==> config.mk <==
export PLATFORM = asap7
export DESIGN_NAME = top_dig
export DESIGN_NICKNAME = d
export VERILOG_FILES = /design/src/rtl/top_dig_pkg.sv /design/src/rtl/top_dig_spi_frame_slave.sv /design/src/rtl/top_dig.sv
export SDC_FILE = /design/constraint.sdc
export NUM_CORES = 2
export LEC_CHECK = 0
export BUFFER_PORTS_ARGS = -buffer_cell BUFx4_ASAP7_75t_R
export CAP_MARGIN = 10
export CORE_ASPECT_RATIO = 1.4
export CORE_MARGIN = 1.2
export CORE_UTILIZATION = 55
export CORNER = WC
export DETAILED_ROUTE_END_ITERATION = 10
export HOLD_SLACK_MARGIN = 15.0
export PLACE_DENSITY = 0.73
export SLEW_MARGIN = 20
export SYNTH_ARGS = -nofsm -noshare
export SYNTH_HDL_FRONTEND = slang
export SYNTH_SLANG_ARGS = --single-unit
==> constraint.sdc <==
# times in ps, capacitances in fF
create_clock -name CLK -period 530 [get_ports CLK]
set_input_delay 26.5 -clock CLK [delete_from_list [all_inputs] [get_ports CLK]]
set_output_delay 26.5 -clock CLK [all_outputs]
set_load 1 [all_outputs]
==> src/rtl/top_dig_pkg.sv <==
// Shared widths, opcodes and PUF seed values for the top_dig test chip.
package top_dig_pkg;

  localparam int FRAME_W   = 136;
  localparam int PAYLOAD_W = 128;
  localparam int OP_W      = 8;

  localparam logic [7:0] FRAME_BITS = 8'(FRAME_W);

  localparam logic [OP_W-1:0] OP_EXC_DD = 8'h01;
  localparam logic [OP_W-1:0] OP_EXC_XR = 8'h02;
  localparam logic [OP_W-1:0] OP_RD_DD  = 8'h03;
  localparam logic [OP_W-1:0] OP_RD_XR  = 8'h04;
  localparam logic [OP_W-1:0] OP_CHAL   = 8'h05;
  localparam logic [OP_W-1:0] OP_SEED   = 8'h06;

  localparam logic [PAYLOAD_W-1:0] DD_SEED = 128'h0123456789ABCDEFFEDCBA9876543210;
  localparam logic [PAYLOAD_W-1:0] XR_SEED = 128'hA5A5A5A55A5A5A5AC3C3C3C33C3C3C3C;

  function automatic logic [PAYLOAD_W-1:0] rotl(input logic [PAYLOAD_W-1:0] v,
                                                input int unsigned sh);
    return (v << sh) | (v >> (PAYLOAD_W - sh));
  endfunction

endpackage

==> src/rtl/top_dig_spi_frame_slave.sv <==
// SPI mode-0 slave: pin synchronisers, SSEL deglitch, edge detection, 136-bit
// receive/transmit shift registers and a saturating bit counter.
module spi_frame_slave
  import top_dig_pkg::*;
(
  input  logic               clk,
  input  logic               rst_n,
  input  logic               ssel,
  input  logic               sclk,
  input  logic               mosi,
  input  logic [FRAME_W-1:0] tx_frame,
  output logic               miso,
  output logic               frame_valid,
  output logic [FRAME_W-1:0] frame_data
);

  logic [2:0]         ssel_s;
  logic               ssel_f;
  logic [2:0]         sclk_s;
  logic [1:0]         mosi_s;
  logic [FRAME_W-1:0] shift_in;
  logic [FRAME_W-1:0] shift_out;
  logic [7:0]         bit_cnt;

  logic ssel_fall;
  logic ssel_rise;
  logic sclk_rise;

  // SSEL changes state only after three agreeing samples, so any pulse shorter
  // than two CLK periods can never be accepted as a select edge.
  assign ssel_fall = ssel_f & (ssel_s == 3'b000);
  assign ssel_rise = ~ssel_f & (ssel_s == 3'b111);
  assign sclk_rise = sclk_s[1] & ~sclk_s[2] & ~ssel_f;

  assign frame_valid = ssel_rise & (bit_cnt == FRAME_BITS);
  assign frame_data  = shift_in;

  always_ff @(posedge clk or negedge rst_n) begin
    if (!rst_n) begin
      ssel_s    <= 3'b111;
      ssel_f    <= 1'b1;
      sclk_s    <= '0;
      mosi_s    <= '0;
      shift_in  <= '0;
      shift_out <= '0;
      bit_cnt   <= '0;
      miso      <= 1'b0;
    end else begin
      ssel_s <= {ssel_s[1:0], ssel};
      sclk_s <= {sclk_s[1:0], sclk};
      mosi_s <= {mosi_s[0], mosi};

      if (ssel_fall) ssel_f <= 1'b0;
      else if (ssel_rise) ssel_f <= 1'b1;

      if (ssel_fall) begin
        bit_cnt   <= '0;
        shift_out <= tx_frame;
        miso      <= tx_frame[FRAME_W-1];
      end else if (sclk_rise) begin
        shift_in  <= {shift_in[FRAME_W-2:0], mosi_s[1]};
        shift_out <= {shift_out[FRAME_W-2:0], 1'b0};
        miso      <= shift_out[FRAME_W-2];
        if (bit_cnt != FRAME_BITS) bit_cnt <= bit_cnt + 8'd1;
      end
    end
  end

endmodule

==> src/rtl/top_dig.sv <==
// Test-chip top: SPI command frames drive the DD-PUF / XOR-PUF models.
// Build option: TOP_DIG_ECHO_EN makes unrecognised opcodes loop the frame back.
module top_dig
  import top_dig_pkg::*;
(
  input  logic CLK,
  input  logic RESET,
  input  logic SSEL,
  input  logic SCLK,
  input  logic MOSI,
  output logic MISO
);

  logic                 frame_valid;
  logic [FRAME_W-1:0]   frame_data;
  logic [FRAME_W-1:0]   received;
  logic [FRAME_W-1:0]   to_send;
  logic [PAYLOAD_W-1:0] challenge;
  logic [PAYLOAD_W-1:0] dd;
  logic [PAYLOAD_W-1:0] xr;
  logic [15:0]          dd_cnt;
  logic [15:0]          xr_cnt;

  logic [OP_W-1:0]      op;
  logic [PAYLOAD_W-1:0] pl;

  assign op = frame_data[FRAME_W-1:PAYLOAD_W];
  assign pl = frame_data[PAYLOAD_W-1:0];

  spi_frame_slave u_spi (
    .clk         (CLK),
    .rst_n       (RESET),
    .ssel        (SSEL),
    .sclk        (SCLK),
    .mosi        (MOSI),
    .tx_frame    (to_send),
    .miso        (MISO),
    .frame_valid (frame_valid),
    .frame_data  (frame_data)
  );

  always_ff @(posedge CLK or negedge RESET) begin
    if (!RESET) begin
      received  <= '0;
      to_send   <= '0;
      challenge <= '0;
      dd        <= DD_SEED;
      xr        <= XR_SEED;
      dd_cnt    <= '0;
      xr_cnt    <= '0;
    end else begin
      if (dd_cnt != 16'd0) begin
        dd     <= rotl(dd, 1) ^ challenge;
        dd_cnt <= dd_cnt - 16'd1;
      end
      if (xr_cnt != 16'd0) begin
        xr     <= rotl(xr, 3) ^ ~challenge;
        xr_cnt <= xr_cnt - 16'd1;
      end

      // Opcode effects are assigned last so they win over a running excitation.
      if (frame_valid) begin
        received <= frame_data;
        case (op)
          OP_EXC_DD: dd_cnt <= pl[15:0];
          OP_EXC_XR: xr_cnt <= pl[15:0];
          OP_RD_DD:  to_send <= {OP_RD_DD, dd};
          OP_RD_XR:  to_send <= {OP_RD_XR, xr};
          OP_CHAL: begin
            challenge <= pl;
            to_send   <= {OP_CHAL, pl};
          end
          OP_SEED: begin
            dd     <= pl;
            xr     <= pl;
            dd_cnt <= '0;
            xr_cnt <= '0;
          end
          default: begin
`ifdef TOP_DIG_ECHO_EN
            to_send <= frame_data;
`endif
          end
        endcase
      end
    end
  end

endmodule

Yosys cells after proc, flatten, opt, wreduce, memory -nomap -nowiden. Cells that the tools add are included. Widths: inputs -> output; s select.

Register bits: 841. Logic and storage cells: 72. Output and inout port bits: 1. Input port bits: 5.

Bitwise operators: 13. Multiplexer cells: 22. Equal/unequal tests: 9. Add/sub/neg operators: 3. Reduce and logical (&&, ||, !) cells: 11.

Operators with widths (number): $mux 128 (6); $pmux 136 s3 (1); $mux 135 (2); $xor 128x128->128 (2); $not 128->128 (1); $or 128x1->128 (1); $or 128x3->128 (1); $mux 16 (4); $pmux 16 s2 (2); $reduce_bool 16->1 (2); $sub 16x1->16 const B (2); $eq 8x3->1 const B (3); $mux 8 (3); $eq 8x2->1 const B (2); $add 8x1->8 const B (1); $eq 8x1->1 const B (1); $eq 8x8->1 const B (1); $ne 8x8->1 const B (1); $reduce_and 2->1 (4); $reduce_bool 2->1 (3); $and 1x1->1 (5); $mux 1 (4); $eq 3x3->1 const B (1); $logic_not 3->1 (1); 2 further kinds (4).

Depth between registers and ports, before layout.
Depth in word-level cells: 5. Depth in mapped cells: 8.

Modules after synthesis. Synthesis repeated with hierarchy kept, for this count alone.

Cells, all modules: 4667. Area, all modules: 670.009 um2.

Modules (own cells, without submodules): top_dig (cells an instance 3423, instances 1, seq. area each 207.357 um2, area each 476.227 um2); spi_frame_slave (cells an instance 1244, instances 1, seq. area each 109.554 um2, area each 193.783 um2).

Least setup slack after synthesis. No wires, ideal clock.

Path type: reg2reg. From: register u_spi.shift_in[134] (netlist: u_spi.frame_data[134]). To: register xr[10]. Cell stages (with the launch flop): 8. Arrival time: 472.3 ps. Clock period less this slack: 510.2 ps. Library setup time: 38.0 ps. Setup slack: 19.8 ps. Required time: 492.0 ps. Cell sequence: DFFASRHQNx1 NAND3x1 OR5x1 OR5x1 BUFx2 BUFx2 OA211x2 AOI21x1.

Word-level cells in the longest chain between the ends: 3.

Ends and longest elaborated chain: start, declared (line top_dig_spi_frame_slave.sv:21) `logic [FRAME_W-1:0] shift_in;`; start signal, assigned (line top_dig_spi_frame_slave.sv:61) `shift_in <= {shift_in[FRAME_W-2:0], mosi_s[1]};`; $eq 8x3->1 (line top_dig.sv:64) `case (op)`; $mux 128 (line top_dig.sv:64); $mux 128 (line top_dig.sv:62) `if (frame_valid) begin`; end signal, assigned (line top_dig.sv:57) `xr <= rotl(xr, 3) ^ ~challenge;`; end signal, assigned (line top_dig.sv:75) `xr <= pl;`; end, declared (line top_dig.sv:20) `logic [PAYLOAD_W-1:0] xr;`.

No other way between the ends. A chain may end at the register's enable or synchronous reset.

Worst setup path after layout.
From: register u_spi.shift_in[133] (netlist: u_spi.frame_data[133]). To: register xr[46].

The elaborated chain is that of the path after synthesis.

==> results.yml <==
pwr:
  swShare_pct: 34.74
  p_total_mw: 2.706
  clkPwrFrac_pct: 39.9
  power.internal_mw: 1.757
  p_leak_nw: 9150
  switchingPower_mw: 0.9401
  power_density_mw_per_mm2: 3728
  p_comb_share_pct: 17.9
  power_frac_seq_pct: 42.2
  peakVddDrop_mv: 2.224
sta:
  setup_viol: 0
  tightest_slew_ps: 243.9
  final-max-slew-violation-count: 0
  min_period_over_period_pct: 99.26
  slew-limit-headroom_pct: 23.77
  finClkSkew_ps: 19.41
  fmax_mhz: 1901
  hold_viol: 0
  tns_ps: 0
  rsz0062_at_grt: "true"
  setup_ws_ps: 3.900
  final.min_clock_period_ps: 526.1
run:
  max-cap-violations: 0
worst_hold_path:
  worstHoldStart: "MOSI"
  hold_depth: 7
  hp-class: "primary input to flip-flop"
  min_to: "u_spi.mosi_s[0]"
synthesis:
  synth_area_leaders: "DFFASRHQNx1, XOR2x2, OA211x2"
  ys_ff_latch: 836
  syn_avg_cell_area_um2: 0.1558
  syn_area_um2: 659.5
  yosysWarnings: 1
  synth_cells: 4233
  synth.distinct_cells: 31
  synth.yosys.seq_area_share_pct: 48.05
  yosysTopAreaCellShare_pct: 48.05
  yosys.area.top_type: "DFFASRHQNx1"
die:
  core-area_mm2: 0.001191
  row_count: 151
  die_w_um: 31.67
  start_util_pct: 55.37
  die_y_um: 43.37
  dieArea_mm2: 0.001373
  ios: 6
critical_path:
  critPathKind: "flip-flop to flip-flop"
  r2r_cells: 7
  cp-start-kind: "flip-flop"
  critPathMaxFanout: 24
  setup.worst_path.end_class: "flip-flop"
  reg2reg_slack_ps: 4
  cp.required_ps: 637
  worstPathArrival_ps: 633
  r2r_start: "u_spi.frame_data[133]"
  reg2reg_to: "xr[46]"
  critical_path.startpoint: "u_spi.frame_data[133]"
clock_tree:
  path_clk_slew_ps: 26
  clockBufferDepth: 3
  clkLatencyLatePin_ps: 151
  h-tree-depth: 2
  cts-buffers-inserted: 45
  cts_tree: "done"
  cts-root-buf: "BUFx8"
  cts_sinks: 836
finish:
  final_nets: 4996
  stdcell_area_um2: 725.9
  final_core_util_pct: 60.95
  drive_above_1_share_pct: 31.20
  diodes: 0
  syn_to_final_growth_pct: 10.07
status:
  status: "complete, no violations"
detailed_routing:
  m3WireLength_um: 8264
  drtAntennaViolNets: 0
  wl_per_cell_um: 2.801
  m4_length_um: 1950
  via_count: 45720
  drt-vias-per-instance: 8.462
  first_iter_violations: 1540
  wl_um: 15130
  wl_m2_um: 4685
  drc: 0
  drtPass1Iterations: 8
global_route:
  grt_pass1_vias: 41380
  grt_max_degree: 74
  grt_pass1_wl_um: 23250
  grt_overflow: 0
  track_usage_pct: 12.95
place:
  place_hpwl_um: 9620
  port_buffers: 5
  place.gp.congestion: 0.5709
  place_area_um2: 702.7
  post-place-ws_ps: 5.313
## cell usage in the layout (no fill, tap or decap), types with 137 or more instances in the layout
cell	instances
AND3x1	152
AO21x1	329
AOI21x1	269
DFFASRHQNx1	836
INVx1	413
OA211x2	322
OA21x2	266
OA22x2	196
OAI21x1	201
OR3x1	137
TIEHIx1	836
XOR2x2	262
## sequential cells by signal, indices dropped and copies added, names as in the netlist
signal and count:
u_spi.frame_data 136, u_spi.shift_out 135, to_send 131, challenge 128
dd 128, xr 128, dd_cnt 16, xr_cnt 16
u_spi.bit_cnt 8, u_spi.sclk_s 3, u_spi.ssel_s 3, u_spi.mosi_s 2
u_spi.miso 1, u_spi.ssel_f 1
## synth_stat cells
cell type	instances
NAND3x1	4
INVx1	413
AND3x1	152
OR4x1	8
AO21x1	329
NOR2x1	1
OR2x2	132
BUFx6f	1
AND5x2	1
OA21x2	266
OR3x1	137
AO32x1	13
OA22x2	196
OR5x1	6
AOI211x1	1
AND5x1	7
AO22x1	5
OAI21x1	201
AOI21x1	269
NAND2x1	80
TIEHIx1	1
AND4x1	14
XNOR2x2	15
BUFx3	14
OAI22x1	20
DFFASRHQNx1	836
AO221x1	128
XOR2x2	262
OA211x2	322
BUFx2	384
AND2x2	15
## how the worst max path moves through the flow
stage	slack, ps	depth (start not counted)	end
final	4	7	xr[46]
after global routing	-7	7	xr[46]
after CTS	0.5	7	xr[52]
after detailed placement	5	7	dd[40]
after global placement	10	7	dd[36]
after floorplan	20	7	xr[10]
## worst max-delay path: stages, from the launching register on
cell and delay (ps):
DFFASRHQNx1 101, NAND3x1 25, OR5x1 73, OR5x1 85, BUFx10 56, BUFx6f 44, OA211x2 66, AOI21x1 19
## power by group through the flow
stage / combinational, mW / clock [mW] / sequential [mW]
after detailed placement: 0.468 / 0 / 1.16
after global placement: 0.465 / 0 / 1.16
final: 0.484 / 1.08 / 1.14
after global routing: 0.509 / 1.12 / 1.15
after CTS: 0.474 / 1.08 / 1.14
after floorplan: 0.368 / 0 / 1.15
## through the flow
step / cells / hold WS [ps]
global placement: 5291 / 33.40
global route: 5403 / 35.67
finish: 5403 / 43.16
floorplan: 5068 / -16.34
detailed placement: 5291 / 32.81
CTS: 5398 / 35.12
## cells by family (layout without fill, tap and decap cells)
logic type / count (synthesis) / in the layout / synth area share [%]
AOI/OAI and AO/OA: 1750 / 1750 / 30.45
DFF: 836 / 836 / 48.05
buffers and inverters: 812 / 769 / 7.191
and+or+nand+nor: 557 / 557 / 7.569
xor gates and xnor gates: 277 / 277 / 6.736
other: 1 / 836 / 0.006632
## layer usage
| layer | share of wire, % | vias to the layer above | GRT usage, % |
|---|---|---|---|
| M4 | 13 | 196 | 1.506 |
| M7 | 0 | - | 0 |
| M1 | - | 15550 | - |
| M6 | 0 | 0 | 0 |
| M2 | 31 | 26230 | 30.40 |
| M5 | 1.5 | 0 | 1.416 |
| M3 | 55 | 3743 | 29.45 |
## area by class of cell
class / count / area (um^2)
Clock buffer: 68 / 17.76
Clock inverter: 13 / 1.443
Fill cell: 6204 / 465.1
Inverter: 413 / 18.06
Multi-Input combinational cell: 2584 / 295.5
Sequential cell: 836 / 316.9
Tap cell: 378 / 11.02
Tie cell: 836 / 36.57
Timing Repair Buffer: 275 / 28.64
## repair_timing
action                                  4_1_cts  5_1_grt
pin swaps                                     0        1
hold endpoints to repair                    722        0
endpoints found under the setup margin       37      263
hold buffers                                 24        0
gates cloned                                  0        1
setup buffers                                 2        2
No activity file was read; power rests on OpenSTA's default activity.
